### config.mk
export PLATFORM = ihp-sg13g2
export DESIGN_NAME = keypad_entry_flat
export DESIGN_NICKNAME = d
export VERILOG_FILES = /design/src/rtl/keypad_entry_pkg.sv /design/src/rtl/keypad_entry_if.sv /design/src/rtl/keypad_entry_scan_tick.sv /design/src/rtl/keypad_entry.sv /design/src/flat_wrapper.sv
export SDC_FILE = /design/constraint.sdc
export NUM_CORES = 1
export LEC_CHECK = 0
export BUFFER_PORTS_ARGS = -buffer_cell sg13g2_buf_2
export CAP_MARGIN = 0
export CORE_MARGIN = 30
export CORE_UTILIZATION = 52
export CTS_BUF_LIST = sg13g2_buf_4 sg13g2_buf_8 sg13g2_buf_16
export CTS_CLUSTER_SIZE = 5
export DETAILED_ROUTE_END_ITERATION = 12
export PLACE_DENSITY = 0.78
export SLEW_MARGIN = 15
export SYNTH_ARGS = -nofsm -noshare
export SYNTH_HDL_FRONTEND = slang
export SYNTH_SLANG_ARGS = --single-unit
### constraint.sdc
create_clock -name clk -period 1.2 [get_ports clk]
set_input_delay 0.24 -clock clk [delete_from_list [all_inputs] [get_ports clk]]
set_output_delay 0.24 -clock clk [all_outputs]
set_load 0.005 [all_outputs]
### src/rtl/keypad_entry_pkg.sv
// Shared types and constants for the keypad entry block and its consumers.
package keypad_pkg;

  localparam int CODE_W = 5;
  localparam logic [CODE_W-1:0] BLANK = 5'd31;
  localparam logic [4*CODE_W-1:0] BUF_BLANK = 20'hFFFFF;

  typedef enum logic [1:0] {
    ST_SCAN     = 2'd0,
    ST_DEBOUNCE = 2'd1,
    ST_HELD     = 2'd2,
    ST_RELEASE  = 2'd3
  } state_e;

  // Position of the single set bit; callers only rely on it for one-hot input.
  function automatic logic [1:0] onehot_index(input logic [3:0] v);
    logic [1:0] idx;
    idx = 2'd0;
    case (v)
      4'b0001: idx = 2'd0;
      4'b0010: idx = 2'd1;
      4'b0100: idx = 2'd2;
      4'b1000: idx = 2'd3;
      default: idx = 2'd0;
    endcase
    return idx;
  endfunction

endpackage

### src/rtl/keypad_entry_if.sv
// Keypad pins plus the digit-buffer outputs that feed the 7-segment driver.
interface keypad_entry_if;
  import keypad_pkg::*;

  logic [3:0]          row;
  logic                clr;
  logic [3:0]          col;
  logic [4*CODE_W-1:0] num;
  logic [CODE_W-1:0]   key_code;
  logic                key_valid;

  modport master (
    input  row,
    input  clr,
    output col,
    output num,
    output key_code,
    output key_valid
  );

  modport slave (
    output row,
    output clr,
    input  col,
    input  num,
    input  key_code,
    input  key_valid
  );

endinterface

### src/rtl/keypad_entry_scan_tick.sv
// Free-running divider producing a one-clk tick every DIV cycles.
module scan_tick #(
  parameter int DIV = 25000
) (
  input  logic clk,
  input  logic rst_n,
  output logic o_tick
);

  localparam int CNT_W = (DIV > 1) ? $clog2(DIV) : 1;
  localparam logic [CNT_W-1:0] LAST = CNT_W'(DIV - 1);

  logic [CNT_W-1:0] r_cnt;
  logic             w_last;

  assign w_last = (r_cnt == LAST);

  always_ff @(posedge clk) begin
    if (!rst_n) begin
      r_cnt <= '0;
    end else if (w_last) begin
      r_cnt <= '0;
    end else begin
      r_cnt <= r_cnt + 1'b1;
    end
  end

  assign o_tick = w_last;

endmodule

### src/rtl/keypad_entry.sv
// Scans a 4x4 hex keypad, debounces one key at a time and shifts each
// accepted code into a four-digit buffer in the display driver's encoding.
module keypad_entry
  import keypad_pkg::*;
#(
  parameter int SCAN_DIV = 25000,
  parameter int DEBOUNCE = 4
) (
  input logic           clk,
  input logic           rst_n,
  keypad_entry_if.master bus
);

  // Wide enough to hold DEBOUNCE+1, which RELEASE can reach when DEBOUNCE=1.
  localparam int DEB_W = $clog2(DEBOUNCE + 2);
  localparam logic [DEB_W-1:0] DEB_TARGET = DEB_W'(DEBOUNCE);
  localparam logic [DEB_W-1:0] DEB_ONE    = DEB_W'(1);

  logic                w_tick;
  logic [3:0]          r_sync1;
  logic [3:0]          r_sync2;

  state_e              r_state;
  state_e              w_state_nxt;
  logic [3:0]          r_col;
  logic [3:0]          w_col_nxt;
  logic [DEB_W-1:0]    r_deb_cnt;
  logic [DEB_W-1:0]    w_deb_nxt;
  logic [3:0]          r_pattern;
  logic [3:0]          w_pattern_nxt;
  logic [3:0]          r_code;
  logic [3:0]          w_code_nxt;

  logic                w_accept;
  logic [3:0]          w_accept_code;

  logic [4*CODE_W-1:0] r_num;
  logic [CODE_W-1:0]   r_key_code;
  logic                r_key_valid;

  logic [3:0]          w_low;
  logic                w_all_high;
  logic                w_one_low;
  logic [3:0]          w_scan_code;
  logic [3:0]          w_col_rot;
  logic [DEB_W-1:0]    w_deb_inc;

  scan_tick #(
    .DIV (SCAN_DIV)
  ) u_scan_tick (
    .clk    (clk),
    .rst_n  (rst_n),
    .o_tick (w_tick)
  );

  // Rows come straight off the keypad pins and are asynchronous to clk.
  always_ff @(posedge clk) begin
    if (!rst_n) begin
      r_sync1 <= 4'b1111;
      r_sync2 <= 4'b1111;
    end else begin
      r_sync1 <= bus.row;
      r_sync2 <= r_sync1;
    end
  end

  assign w_low       = ~r_sync2;
  assign w_all_high  = &r_sync2;
  assign w_one_low   = (w_low != 4'd0) && ((w_low & (w_low - 4'd1)) == 4'd0);
  assign w_scan_code = {onehot_index(w_low), onehot_index(~r_col)};
  assign w_col_rot   = {r_col[2:0], r_col[3]};
  assign w_deb_inc   = r_deb_cnt + 1'b1;

  always_comb begin
    w_state_nxt   = r_state;
    w_col_nxt     = r_col;
    w_deb_nxt     = r_deb_cnt;
    w_pattern_nxt = r_pattern;
    w_code_nxt    = r_code;
    w_accept      = 1'b0;
    w_accept_code = r_code;

    if (w_tick) begin
      case (r_state)
        ST_SCAN: begin
          // Multi-row presses are treated like bounce and simply skipped.
          if (w_one_low) begin
            w_pattern_nxt = r_sync2;
            w_code_nxt    = w_scan_code;
            w_deb_nxt     = DEB_ONE;
            if (DEBOUNCE <= 1) begin
              w_accept      = 1'b1;
              w_accept_code = w_scan_code;
              w_state_nxt   = ST_HELD;
            end else begin
              w_state_nxt   = ST_DEBOUNCE;
            end
          end else begin
            w_col_nxt = w_col_rot;
          end
        end

        ST_DEBOUNCE: begin
          if (r_sync2 == r_pattern) begin
            w_deb_nxt = w_deb_inc;
            if (w_deb_inc >= DEB_TARGET) begin
              w_accept    = 1'b1;
              w_state_nxt = ST_HELD;
            end
          end else begin
            w_col_nxt   = w_col_rot;
            w_state_nxt = ST_SCAN;
          end
        end

        ST_HELD: begin
          if (w_all_high) begin
            w_deb_nxt   = DEB_ONE;
            w_state_nxt = ST_RELEASE;
          end
        end

        ST_RELEASE: begin
          if (w_all_high) begin
            w_deb_nxt = w_deb_inc;
            if (w_deb_inc >= DEB_TARGET) begin
              w_col_nxt   = w_col_rot;
              w_state_nxt = ST_SCAN;
            end
          end else begin
            w_state_nxt = ST_HELD;
          end
        end

        default: begin
          w_state_nxt = ST_SCAN;
        end
      endcase
    end
  end

  always_ff @(posedge clk) begin
    if (!rst_n) begin
      r_state   <= ST_SCAN;
      r_col     <= 4'b1110;
      r_deb_cnt <= '0;
      r_pattern <= 4'b1111;
      r_code    <= 4'd0;
    end else begin
      r_state   <= w_state_nxt;
      r_col     <= w_col_nxt;
      r_deb_cnt <= w_deb_nxt;
      r_pattern <= w_pattern_nxt;
      r_code    <= w_code_nxt;
    end
  end

  // A clear on the accepting edge still lets key_valid/key_code report the key.
  always_ff @(posedge clk) begin
    if (!rst_n) begin
      r_num       <= BUF_BLANK;
      r_key_code  <= '0;
      r_key_valid <= 1'b0;
    end else begin
      r_key_valid <= w_accept;
      if (w_accept) begin
        r_key_code <= {1'b0, w_accept_code};
      end
      if (bus.clr) begin
        r_num <= BUF_BLANK;
      end else if (w_accept) begin
        r_num <= {r_num[3*CODE_W-1:0], 1'b0, w_accept_code};
      end
    end
  end

  assign bus.col       = r_col;
  assign bus.num       = r_num;
  assign bus.key_code  = r_key_code;
  assign bus.key_valid = r_key_valid;

endmodule

### src/flat_wrapper.sv
// flat-port wrapper written by rule: the top's interface ports become plain ports
module keypad_entry_flat import keypad_pkg::*;
#(
  parameter int SCAN_DIV = 25000,
  parameter int DEBOUNCE = 4
)
  (clk, rst_n, bus_row, bus_clr, bus_col, bus_num, bus_key_code, bus_key_valid);
  keypad_entry_if bus_i ();
  input logic clk;
  input logic rst_n;
  input wire logic [$bits(bus_i.row)-1:0] bus_row;
  input wire logic [$bits(bus_i.clr)-1:0] bus_clr;
  output wire logic [$bits(bus_i.col)-1:0] bus_col;
  output wire logic [$bits(bus_i.num)-1:0] bus_num;
  output wire logic [$bits(bus_i.key_code)-1:0] bus_key_code;
  output wire logic [$bits(bus_i.key_valid)-1:0] bus_key_valid;
  assign bus_i.row = bus_row;
  assign bus_i.clr = bus_clr;
  assign bus_col = bus_i.col;
  assign bus_num = bus_i.num;
  assign bus_key_code = bus_i.key_code;
  assign bus_key_valid = bus_i.key_valid;
  keypad_entry #(.SCAN_DIV(SCAN_DIV), .DEBOUNCE(DEBOUNCE)) u_core (.clk(clk), .rst_n(rst_n), .bus(bus_i));
endmodule
* Word-level counts from Yosys, hierarchy flattened
Index checks and enable logic that the tools add are counted.
** Cells by class
- Add/sub/neg operators :: 3
- Order comparisons :: 1
- Eq/ne operators :: 20
- Multiplexer cells :: 23
- Bitwise operators :: 4
- Reductions and logical operators :: 12
** Operators by type and width (number)
- two-way mux 4 bit :: 4
- adder 15 x 1 -> 15 bit (second input constant) :: 1
- == test 15 bit (second input constant) :: 1
- two-way mux 2 bit :: 6
- two-way mux 3 bit :: 4
- case mux 2 bit (3 select lines) :: 2
- case mux 3 bit (4 select lines) :: 1
- case mux 4 bit (3 select lines) :: 1
- != test 2 x 1 -> 1 bit (second input constant) :: 5
- AND reduction 5 bit :: 2
- == test 4 x 2 -> 1 bit (second input constant) :: 2
- == test 4 x 3 -> 1 bit (second input constant) :: 2
- == test 4 bit (second input constant) :: 2
- inverter 4 bit :: 2
- case mux 2 bit (4 select lines) :: 1
- != test 3 bit (second input constant) :: 2
- AND reduction 6 bit :: 1
- bitwise AND 4 bit :: 1
- == test 2 bit (second input constant) :: 2
- == test 4 bit :: 1
- logical NOT 4 bit :: 1
- two-way mux 1 bit :: 4
- != test 2 bit (second input constant) :: 2
- AND reduction 4 bit :: 1
- other kinds (11) :: 12
** Storage, ports and cells
- Register bits after elaboration :: 65
- Input bits :: 7
- Output and inout bits :: 30
- Logic and storage cells :: 74

* Logic depth before layout (Yosys ltp)
Gate-level depths: netlist of the first run.
- Depth after elaboration :: 7
- Depth in mapped cells :: 9

* Cells and area by module
A second synthesis of the first run with hierarchy kept.
** Second synthesis, totals
- Cells, all modules :: 329
- Area total of the unflattened synthesis :: 5869.5 sq um
** By module, submodules not included
- keypad_entry :: times used 1, cells each 251, area each 4494.2 sq um
- scan_tick :: times used 1, cells each 78, area each 1375.3 sq um

* Worst setup path after synthesis of the first run
OpenSTA, ideal clock, no wires.
- Kind :: reg-to-reg
- Start :: reg u_core.u_scan_tick.r_cnt[0]
- End :: reg u_core.r_pattern[3]
- Data arrival time :: 1.164 ns
- Slack :: -0.088 ns
- Cell stages (with the launch flop) :: 8
- Path buffers :: 2
- Period minus slack after synthesis :: 1.288 ns
- Path through :: dfrbpq_1 and3_1 buf_2 nand4_1 or3_1 buf_4 mux2_1 nand2b_1
** Between the ends
- Word-level cells in the longest chain between the ends :: 2
** Ends and longest elaborated chain
- from (decl) :: line keypad_entry_scan_tick.sv:13 : logic [CNT_W-1:0] r_cnt;
- from (signal assigned) :: line keypad_entry_scan_tick.sv:24 : r_cnt <= r_cnt + 1'b1;
- == test 15 bit :: line keypad_entry_scan_tick.sv:16 : assign w_last = (r_cnt == LAST);
- AND reduction 3 bit (no line)
- to (signal assigned) :: line keypad_entry.sv:153 : r_pattern <= w_pattern_nxt;
- to (decl) :: line keypad_entry.sv:29 : logic [3:0] r_pattern;
No other way between the ends.
A chain may end at the register's enable or synchronous reset.

* Worst setup path in the final report of the first run
- Start :: reg u_core.r_sync2[2]
- End :: reg u_core.r_col[2], in the netlist u_core.bus.col[2]
** Between the ends
- Word-level cells in the longest chain between the ends :: 7
- Elaborated cells on any way between the ends :: 12
- Classes of those cells :: add/sub: 1; eq/ne: 4; bitwise: 2; reduce/logical: 5
** Ends and longest elaborated chain
- from (decl) :: line keypad_entry.sv:21 : logic [3:0] r_sync2;
- from (signal assigned) :: line keypad_entry.sv:63 : r_sync2 <= r_sync1;
- inverter 4 bit :: line keypad_entry.sv:67 : assign w_low = ~r_sync2;
- subtractor 4 x 1 -> 4 bit :: line keypad_entry.sv:69 : assign w_one_low = (w_low != 4'd0) && ((w_low & (w_low - 4'd1)) == 4'd0);
- bitwise AND 4 bit :: line keypad_entry.sv:69
- logical NOT 4 bit :: line keypad_entry.sv:69
- logical AND 1 bit :: line keypad_entry.sv:69
- != test 2 bit (no line)
- AND reduction 6 bit (no line) *
- to (signal assigned) :: line keypad_entry.sv:151 : r_col <= w_col_nxt;
- to (decl) :: line keypad_entry.sv:25 : logic [3:0] r_col;
Mark *: on every way between the ends. The rest lies on a longest branch, timed or not.

==> results of run 1 <==
==> synth_stat cells (4+ instances only) <==
master and count:
a21oi_1 14, and2_1 5, and3_1 5, buf_1 13, buf_2 5, dfrbpq_1 65
inv_1 5, mux2_1 5, nand2_1 59, nand2b_1 17, nand3_1 38, nand4_1 4
nor2_1 20, nor3_1 6, o21ai_1 9, or2_1 6, xnor2_1 10, xor2_1 13
==> power by group through the flow <==
stage / Clock (mW) / Sequential (mW) / Combinational [mW]
2_1_floorplan: 0 / 2.83 / 0.0873
3_3_place_gp: 0 / 2.83 / 0.131
3_5_place_dp: 0 / 2.83 / 0.133
4_1_cts: 2.94 / 2.80 / 0.157
5_1_grt: 3.04 / 2.80 / 0.195
6_report: 2.89 / 2.80 / 0.177
==> registers in the layout, indices dropped and copies added, names as in the netlist <==
register                  count
u_core.bus.key_valid          1
u_core.u_scan_tick.r_cnt     15
u_core.r_state                2
u_core.bus.col                4
u_core.bus.num               20
u_core.r_pattern              4
u_core.r_code                 4
u_core.r_deb_cnt              3
u_core.r_sync2                4
u_core.r_sync1                4
u_core.bus.key_code           4
==> worst reg2reg max path: stages (launching register included) <==
cell	delay [ns]
dfrbpq_2	0.21
buf_8	0.08
xnor2_1	0.12
a21oi_2	0.10
a221oi_1	0.19
buf_2	0.14
a21o_1	0.10
buf_2	0.09
nand3_1	0.11
nand3_1	0.08
==> metal layers <==
metal	global-route usage	vias up	routed length (um)
Metal1	-	1429	-
Metal3	0.0818	47	4460
Metal5	0	-	0
Metal2	0.153	1189	6380
Metal4	0	0	189
==> cells by family after synthesis <==
logic type	after synthesis	share of synthesized area
and+or+nand+nor	170	0.265
DFF	65	0.576
AOI/OAI and AO/OA	27	0.0469
buffers and inverters	24	0.0328
xor gates and xnor gates	23	0.0604
muxes	5	0.0164
other	2	0.00263
==> layout make-up <==
type	count	area, um2	share of cell area
tie cells	66	479	0.0597
clock buffers	17	740	0.0923
clock inverters	15	81.6	0.0102
flip-flops and latches	65	3190	0.398
repair buffers	121	1220	0.152
inverters	5	29.0	0.00362
multi-input cells	225	2280	0.284
==> through the flow <==
step / utilization / hold WS [ns] / TNS [ns]
finish: 0.765 / 0.106 / -2.31
global placement: 0.649 / 0.254 / -0.282
CTS: 0.753 / 0.0784 / -1.34
global route: 0.765 / 0.0699 / -6.43
detailed placement: 0.649 / 0.262 / -1.06
floorplan: - / 0.252 / -0.986
==> cells in the final DEF, fill, tap and decap left out, types with 6 or more instances in the layout <==
| cell type | count |
|---|---|
| or2_1 | 6 |
| xor2_1 | 13 |
| buf_8 | 11 |
| buf_1 | 59 |
| nand2_2 | 24 |
| xnor2_1 | 10 |
| nand3_1 | 38 |
| nand2b_1 | 17 |
| buf_2 | 40 |
| tiehi | 65 |
| nand2_1 | 35 |
| o21ai_1 | 9 |
| nor2_1 | 20 |
| dfrbpq_1 | 62 |
| inv_1 | 19 |
| buf_4 | 7 |
| a21oi_1 | 9 |
| buf_16 | 16 |
==> timing repair <==
action | CTS | global route
hold buffers | 5 | 0
endpoints found under the hold margin | 6 | 0
setup buffers | 11 | 11
resized for setup | 17 | 8
setup endpoints to repair | 40 | 55
pin swaps | 11 | 12
==> worst paths after layout <==
path / from / to / slack (ns) / cells after the start
worst max register to register: u_core.r_sync2[2]$_SDFF_PN1_ / u_core.bus.col[2]$_SDFFE_PN1P_ / -0.15 / 9
worst max-delay path: u_core.r_sync2[2]$_SDFF_PN1_ / u_core.bus.col[2]$_SDFFE_PN1P_ / -0.15 / 9
worst min-delay path: rst_n / u_core.bus.col[3]$_SDFFE_PN1P_ / 0.11 / 3
worst min register to register: u_core.r_sync1[1]$_SDFF_PN1_ / u_core.r_sync2[1]$_SDFF_PN1_ / 0.27 / 1
==> results.ini, run 1 <==
[outcome]
status=complete, but fails checks
violations=max-fanout violations, negative setup slack

[sta]
setup_viol=51
slew_headroom=0.869
maxSlewViolCount=0
rsz0062_at_grt=yes
fmax_mhz=740
worst_slack_ns=-0.150
hold_violations=0
tightest_slew_ns=0.328
skew_ns=0.00719
period_share=1.13
drv_fanout=1
fin_crit_ns=1.35

[cells_and_area]
drive_gt1_frac=0.216
final_cell_area_mm2=0.00802
fill_cells=418
area_delta_synth_final_pct=45.0
antennaDiodeCount=0
final_nets=508
finalNonFillerCells=514

[clock_network]
cts_tree=built
cts_sinks=65
clock_path_buffers=2
htree_levels=4
cts_buffers=17
cts.root.buffer_cell=buf_4
clk_pin_slew_ns=0.03
clk_latency_ns=0.46

[global_routing]
grt_first_pass_wirelength_um=16700
grt_pass1_vias=2619
grt_max_degree=17
track_usage=0.0568
overflow=0
antenna_found_initial=0

[worst_setup_path]
cp-start-kind=flip-flop
critPathCaptureType=flip-flop
critical_path.top_delay_family=compound AO/OA/AOI/OAI gates
crit_buf_inv=3
worstPathRequired_ns=1.53
cp_slowest_stage_delay_ns=0.21
path_cells=buf_8 > xnor2_1 > a21oi_2 > a221oi_1 > buf_2 > a21o_1 > buf_2 > nand3_1 > nand3_1
critPathMaxFanout=4
crit_arrival_ns=1.68
path_class=reg -> reg
worst_path_max_delay_cell=dfrbpq_2

[routing]
drt_iter0_markers=160
vias_per_cell=5.18
drt-total-wl_um=11000
ant_nets=0
routedWlPerCell_um=21.5
drc=0
vias=2665
dr.pass1.iters=4

[floorplan]
pin_count=37
coreArea_mm2=0.0105
rows=27
design.die.area_mm2=0.0266
start_util=0.527
die_h_um=163
taps=0
die_w_um=163

[logic_synthesis]
synth_cell_type_count=30
synthCells=316
ys_ff_latch=65
syn-cell-area_mm2=0.00553
post-synth-top-area-fraction=0.576
postSynthAreaPerCell_um2=17.5
seq_area_frac_synth=0.576
yosys-top-cells-area=dfrbpq_1, nand2_1, nand3_1
yosysWarningCount=1
ys.flop_type=dfrbpq_1
synth_top_area_cell=dfrbpq_1

[pwr]
p_leak_nw=224
clkPwrFrac=0.493
p_per_area_mw_per_mm2=733
pwr-share-seq=0.477
pwr-share-comb=0.030
ir_drop_mv=9.41
finalPower_mw=5.87
p_sw_mw=0.929
p_int_mw=4.94
swShare=0.158

[placement]
dp.cells=456
place_congestion=0.484
io_buffers=35
pre_cts_ws_ns=-0.0471
place_hpwl_um=7390
placed_area_mm2=0.00680

[min_path]
min_path_type=in -> reg

[job]
maxCapViolations=0

No activity file was read; power rests on OpenSTA's default activity.
==> inputs of run 2 (changes only) <==
CELL_PAD_IN_SITES_DETAIL_PLACEMENT = 0   (was unset)
CELL_PAD_IN_SITES_GLOBAL_PLACEMENT = 1   (was unset)
CORE_ASPECT_RATIO = 1.75   (was unset)
CORE_UTILIZATION = 42   (was 52)
PLACE_DENSITY = unset   (was 0.78)
PLACE_DENSITY_LB_ADDON = 0.1   (was unset)
SLEW_MARGIN = 20   (was 15)
==> run 2 against run 1 <==
  * The flow still finishes with violations (max-fanout violations, negative setup slack)
  * Non-clock buffer count decreased by 9
  * Critical path depth decreased by 1
  * Wire length decreased by 7.2%
  * Core utilization shrank 15 points
  * First-iteration DRC count shrank 53%
  * Global-route usage is 0.96 points lower
  * Worst setup slack improved by 0.12 ns
  * Highest routed layer unchanged
==> results.ini, run 2 (synthesized netlist as in run 1, its figures left out) <==
[pwr]
p_leak_nw=370  ; was 224 nW
p_per_area_mw_per_mm2=722  ; was 733 mW/mm2
ir_drop_mv=6.62  ; was 9.41 mV

[routing]
vias_per_cell=4.84  ; was 5.18
drc=0  ; unchanged
dr.pass1.iters=4  ; unchanged
ant_nets=0  ; unchanged
vias=2444  ; was 2665
drt_iter0_markers=76  ; was 160
routedWlPerCell_um=20.3  ; was 21.5 um
drt-total-wl_um=10200  ; was 11000 um

[cells_and_area]
drive_gt1_frac=0.236  ; was 0.216
area_delta_synth_final_pct=45.4  ; was 45.0%
largest_reg_flops=20  ; unchanged
final_cell_mix=tiehi, dfrbpq_1, buf_1, buf_2, nand3_1  ; unchanged
antennaDiodeCount=0  ; unchanged
final_nets=499  ; was 508
layout_commonest_cell=tiehi  ; unchanged

[floorplan]
die_h_um=212  ; was 163 um
taps=0  ; unchanged
die_w_um=147  ; was 163 um
design.die.area_mm2=0.0311  ; was 0.0266 mm2
pin_count=37  ; unchanged
rows=40  ; was 27
coreArea_mm2=0.0131  ; was 0.0105 mm2
start_util=0.423  ; was 0.527

[worst_setup_path]
critPathMaxFanout=5  ; was 4
worstPathRequired_ns=1.36  ; was 1.53 ns
r2r_start=u_core.r_sync2[2]$_SDFF_PN1_  ; unchanged
path_class=reg -> reg  ; unchanged
cp-start-kind=flip-flop  ; unchanged
reg2reg_depth=8  ; was 9
r2r-end=u_core.bus.num[3]$_SDFFE_PP1P_  ; was u_core.bus.col[2]$_SDFFE_PN1P_
crit_arrival_ns=1.39  ; was 1.68 ns
path_cells=xnor2_1 > nand3_1 > or2_1 > or3_1 > buf_8 > buf_1 > nand2_2 > nand3_1  ; was buf_8 > xnor2_1 > a21oi_2 > a221oi_1 > buf_2 > a21o_1 > buf_2 > nand3_1 > nand3_1
r2r_slack_ns=-0.03  ; was -0.15 ns
worst_path_most_repeated_cell=nand3_1
crit_buf_inv=2  ; was 3
cp_slowest_stage_delay_ns=0.23  ; was 0.21 ns
worst_path_max_delay_cell=dfrbpq_2  ; unchanged
cp.depth=8  ; was 9
critPathCaptureType=flip-flop  ; unchanged
critical_path.top_delay_family=simple AND/OR/NAND/NOR gates  ; was compound AO/OA/AOI/OAI gates

[min_path]
whs_path_depth=2  ; was 3
min_path_type=in -> reg  ; unchanged
min_from=bus_row[1]  ; was rst_n
min_to=u_core.r_sync1[1]$_SDFF_PN1_  ; was u_core.bus.col[3]$_SDFFE_PN1P_

[clock_network]
cts_tree=built  ; unchanged
clk_latency_ns=0.30  ; was 0.46 ns
htree_levels=4  ; unchanged
clk_pin_slew_ns=0.03  ; about the same
cts.root.buffer_cell=buf_8  ; was buf_4
clock_path_buffers=2  ; unchanged
cts_sinks=65  ; unchanged
cts_buffers=17  ; unchanged
holdBufCountCts=0  ; was 5

[sta]
fmax_mhz=816  ; was 740 MHz
fin_crit_ns=1.23  ; was 1.35 ns
worst_slack_ns=-0.0262  ; was -0.150 ns
rsz0062_at_grt=yes  ; unchanged
drv_fanout=1  ; unchanged
slew_headroom=0.905  ; was 0.869
hold_violations=0  ; unchanged
maxSlewViolCount=0  ; unchanged
timing.setup.tns_ns=-0.175  ; was -2.31 ns
tightest_slew_ns=0.238  ; was 0.328 ns
period_share=1.02  ; was 1.13
skew_ns=0.00640  ; was 0.00719 ns
setup_viol=21  ; was 51

[global_routing]
grt_pass1_vias=2506  ; was 2619
antenna_found_initial=0  ; unchanged
overflow=0  ; unchanged
grt_max_degree=17  ; unchanged
grt_first_pass_wirelength_um=16000  ; was 16700 um
track_usage=0.0471  ; was 0.0568

[placement]
place_hpwl_um=7810  ; was 7390 um
io_buffers=35  ; unchanged
place_congestion=0.512  ; was 0.484
pre_cts_ws_ns=-0.0480  ; was -0.0471 ns

[outcome]
status=complete, but fails checks  ; unchanged
violations=max-fanout violations, negative setup slack  ; unchanged

[job]
maxCapViolations=0  ; unchanged

## run 2: worst reg2reg max path: stages, from the launching register on
cell,delay (ns)
dfrbpq_2,0.23
xnor2_1,0.11
nand3_1,0.11
or2_1,0.15
or3_1,0.20
buf_8,0.11
buf_1,0.08
nand2_2,0.04
nand3_1,0.07
## run 2: per-layer routing
layer	track usage	share of wire	vias up	routed length, um
Metal5	0	0	-	0
Metal4	0	0.010	0	104
Metal3	0.0639	0.36	17	3680
Metal2	0.133	0.63	1017	6450
Metal1	-	-	1410	-
## run 2: power by group
group          switching, mW  internal (mW)
sequential           0.00818           2.80
clock                  0.815           2.03
combinational         0.0896         0.0600
total                  0.912           4.89
## run 2: stage by stage
step	cell area [um2]	power [mW]	utilization	hold slack (ns)	instances
2_1_floorplan	6180	2.92	-	0.252	380
3_3_place_gp	6860	2.96	0.525	0.257	458
3_5_place_dp	6860	2.96	0.525	0.262	458
4_1_cts	7800	5.84	0.597	0.102	497
5_1_grt	8040	5.98	0.615	0.0977	505
6_report	8040	5.81	0.615	0.113	505
## run 2: area by class of cell
class | count | area (um2)
Fill cell | 697 | 5030
Multi-Input combinational cell | 225 | 2280
Timing Repair Buffer | 112 | 1220
Sequential cell | 65 | 3200
Tie cell | 66 | 479
Inverter | 5 | 29.0
Clock inverter | 15 | 81.6
Clock buffer | 17 | 749
## run 2: timing repair
action,in CTS,in global routing
endpoints found under the hold margin,0,0
setup buffers,7,8
gates cloned,0,0
pin swaps,5,27
resized for setup,14,25
endpoints found under the setup margin,36,46
## run 2: worst max path at each step
stage                                                 start                                to  slack (ns)
floorplan            u_core.u_scan_tick.r_cnt[1]$_SDFF_PP0_  u_core.r_pattern[3]$_SDFFE_PN1P_       -0.07
global route         u_core.u_scan_tick.r_cnt[7]$_SDFF_PP0_  u_core.r_pattern[2]$_SDFFE_PN1P_       -0.12
finish                         u_core.r_sync2[2]$_SDFF_PN1_    u_core.bus.num[3]$_SDFFE_PP1P_       -0.03
CTS                 u_core.u_scan_tick.r_cnt[10]$_SDFF_PP0_  u_core.r_pattern[0]$_SDFFE_PN1P_       -0.02
detailed placement             u_core.r_sync2[2]$_SDFF_PN1_    u_core.bus.col[2]$_SDFFE_PN1P_       -0.05
global placement               u_core.r_sync2[2]$_SDFF_PN1_  u_core.r_deb_cnt[1]$_SDFFE_PN0P_       -0.04
==> inputs of run 3 (changes only) <==
PLACE_DENSITY = 0.83   (was unset)
PLACE_DENSITY_LB_ADDON = unset   (was 0.1)
SETUP_SLACK_MARGIN = 0.3   (was unset)
==> run 3 against run 2 <==
  * The run still ends with max-fanout violations, negative setup slack unresolved
  * Via count rose by 5.9%
  * Sequential power about the same
  * Sequential cell count unchanged
  * Largest cell class unchanged
  * Combinational power is 9% higher
  * Final cell count grew 3.4%
  * Clock power barely moved
==> results.ini, run 3 (synthesized netlist as in run 1, its figures left out) <==
[routing]
ant_nets=0  ; unchanged
drt-total-wl_um=10700  ; was 10200 um
vias=2589  ; was 2444
routedWlPerCell_um=20.5  ; was 20.3 um
drt_iter0_markers=173  ; was 76
vias_per_cell=4.96  ; was 4.84
dr.pass1.iters=6  ; was 4
drc=0  ; unchanged

[worst_setup_path]
worst_path_most_repeated_cell=nand3_1  ; unchanged
path_class=reg -> reg  ; unchanged
path_cells=xnor2_1 > nand3_1 > or2_1 > or3_2 > buf_2 > buf_8 > nand2_2 > nand3_1  ; was xnor2_1 > nand3_1 > or2_1 > or3_1 > buf_8 > buf_1 > nand2_2 > nand3_1
worst_path_max_delay_cell=or3_2  ; was dfrbpq_2
critPathCaptureType=flip-flop  ; unchanged
critical_path.top_delay_family=simple AND/OR/NAND/NOR gates  ; unchanged
crit_buf_inv=2  ; unchanged
cp_slowest_stage_delay_ns=0.26  ; was 0.23 ns
worstPathRequired_ns=1.38  ; was 1.36 ns
crit_arrival_ns=1.47  ; was 1.39 ns
cp-start-kind=flip-flop  ; unchanged
critPathMaxFanout=7  ; was 5

[pwr]
swShare=0.156  ; was 0.157
ir_drop_mv=9.73  ; was 6.62 mV
p_leak_nw=360  ; was 370 nW
p_int_mw=4.90  ; was 4.89 mW
p_per_area_mw_per_mm2=704  ; was 722 mW/mm2
p_sw_mw=0.907  ; was 0.912 mW
pwr-share-seq=0.484  ; about the same
clkPwrFrac=0.488  ; was 0.490
pwr-share-comb=0.028  ; was 0.026

[global_routing]
grt_max_degree=17  ; unchanged
grt_first_pass_wirelength_um=16900  ; was 16000 um
track_usage=0.0492  ; was 0.0471
antenna_found_initial=0  ; unchanged
overflow=0  ; unchanged
grt_pass1_vias=2608  ; was 2506

[floorplan]
pin_count=37  ; unchanged
coreArea_mm2=0.0131  ; unchanged
start_util=0.423  ; unchanged
rows=40  ; unchanged
die_h_um=212  ; unchanged
die_w_um=147  ; unchanged
taps=0  ; unchanged
design.die.area_mm2=0.0311  ; unchanged

[placement]
place_congestion=0.523  ; was 0.512
place_hpwl_um=7650  ; was 7810 um
pre_cts_ws_ns=-0.0785  ; was -0.0480 ns
placed_area_mm2=0.00690  ; was 0.00686 mm2
io_buffers=35  ; unchanged
dp.cells=464  ; was 458

[clock_network]
htree_levels=4  ; unchanged
clk_latency_ns=0.30  ; about the same
cts_tree=built  ; unchanged
cts_buffers=17  ; unchanged
cts_sinks=65  ; unchanged
clock_path_buffers=2  ; unchanged
cts.root.buffer_cell=buf_8  ; unchanged
holdBufCountCts=0  ; unchanged
clk_pin_slew_ns=0.03  ; about the same

[sta]
slew_headroom=0.872  ; was 0.905
fin_crit_ns=1.30  ; was 1.23 ns
period_share=1.08  ; was 1.02
setup_viol=36  ; was 21
drv_fanout=1  ; unchanged
worst_slack_ns=-0.0996  ; was -0.0262 ns
fmax_mhz=769  ; was 816 MHz
tightest_slew_ns=0.321  ; was 0.238 ns
skew_ns=0.0175  ; was 0.00640 ns
hold_violations=0  ; unchanged
maxSlewViolCount=0  ; unchanged
rsz0062_at_grt=yes  ; unchanged

[cells_and_area]
area_delta_synth_final_pct=49.4  ; was 45.4%
drive_gt1_frac=0.308  ; was 0.236
largest_reg_flops=20  ; unchanged
layout_commonest_cell=tiehi  ; unchanged
finalNonFillerCells=522  ; was 505
antennaDiodeCount=0  ; unchanged
final_cell_mix=tiehi, buf_1, buf_2, dfrbpq_1, nand3_1  ; was tiehi, dfrbpq_1, buf_1, buf_2, nand3_1
final_nets=516  ; was 499
final_cell_area_mm2=0.00826  ; was 0.00804 mm2

[min_path]
min_path_type=in -> reg  ; unchanged

[job]
maxCapViolations=0  ; unchanged

[outcome]
status=complete, but fails checks  ; unchanged
violations=max-fanout violations, negative setup slack  ; unchanged

-- run 3: cell count changes in the layout (fill, tap and decap cells not counted), moves of 8 or more --
cell / delta
buf_1: +10
dfrbpq_2: +18
nand2_1: -11
dfrbpq_1: -18
buf_2: +8
nand2_2: +11
-- run 3: timing repair --
| item | 4_1_cts | 5_1_grt |
|---|---|---|
| setup buffers | 7 | 19 |
| resized for setup | 44 | 28 |
| pin swaps | 37 | 24 |
| cloned | 0 | 0 |
| setup endpoints to repair | 57 | 71 |
-- run 3: per-layer routing --
metal,vias up,global-route usage,wire length [um]
Metal4,0,0,190
Metal5,-,0,0
Metal3,47,0.0693,4100
Metal1,1434,-,-
Metal2,1108,0.135,6410
-- run 3: power groups by stage --
| stage | Combinational [mW] | Sequential (mW) | Clock [mW] |
|---|---|---|---|
| global route | 0.181 | 2.81 | 3.01 |
| CTS | 0.156 | 2.81 | 2.88 |
| floorplan | 0.0908 | 2.83 | 0 |
| detailed placement | 0.147 | 2.83 | 0 |
| finish | 0.163 | 2.81 | 2.83 |
| global placement | 0.145 | 2.83 | 0 |
-- run 3: through the flow --
step	setup TNS (ns)	power, mW	hold WS [ns]	utilization
floorplan	-0.989	2.92	0.252	-
global placement	-2.19	2.97	0.255	0.528
detailed placement	-1.77	2.98	0.259	0.528
CTS	-1.31	5.85	0.0962	0.617
global route	-6.04	6.00	0.0975	0.632
finish	-1.93	5.81	0.110	0.632
-- run 3: cell type report --
class | instances | area, um2
Fill cell | 683 | 4810
Clock inverter | 15 | 81.6
Sequential cell | 65 | 3230
Clock buffer | 17 | 749
Tie cell | 66 | 479
Multi-Input combinational cell | 225 | 2350
Inverter | 5 | 29.0
Timing Repair Buffer | 129 | 1340
-- run 3: final timing paths --
kind         cells past startpoint                             end  slack (ns)                         start
min                              2    u_core.r_sync1[3]$_SDFF_PN1_        0.11                    bus_row[3]
max                              8  u_core.bus.num[0]$_SDFFE_PP1P_        -0.1  u_core.r_sync2[1]$_SDFF_PN1_
min reg2reg                      1    u_core.r_sync2[0]$_SDFF_PN1_        0.26  u_core.r_sync1[0]$_SDFF_PN1_
max reg2reg                      8  u_core.bus.num[0]$_SDFFE_PP1P_        -0.1  u_core.r_sync2[1]$_SDFF_PN1_
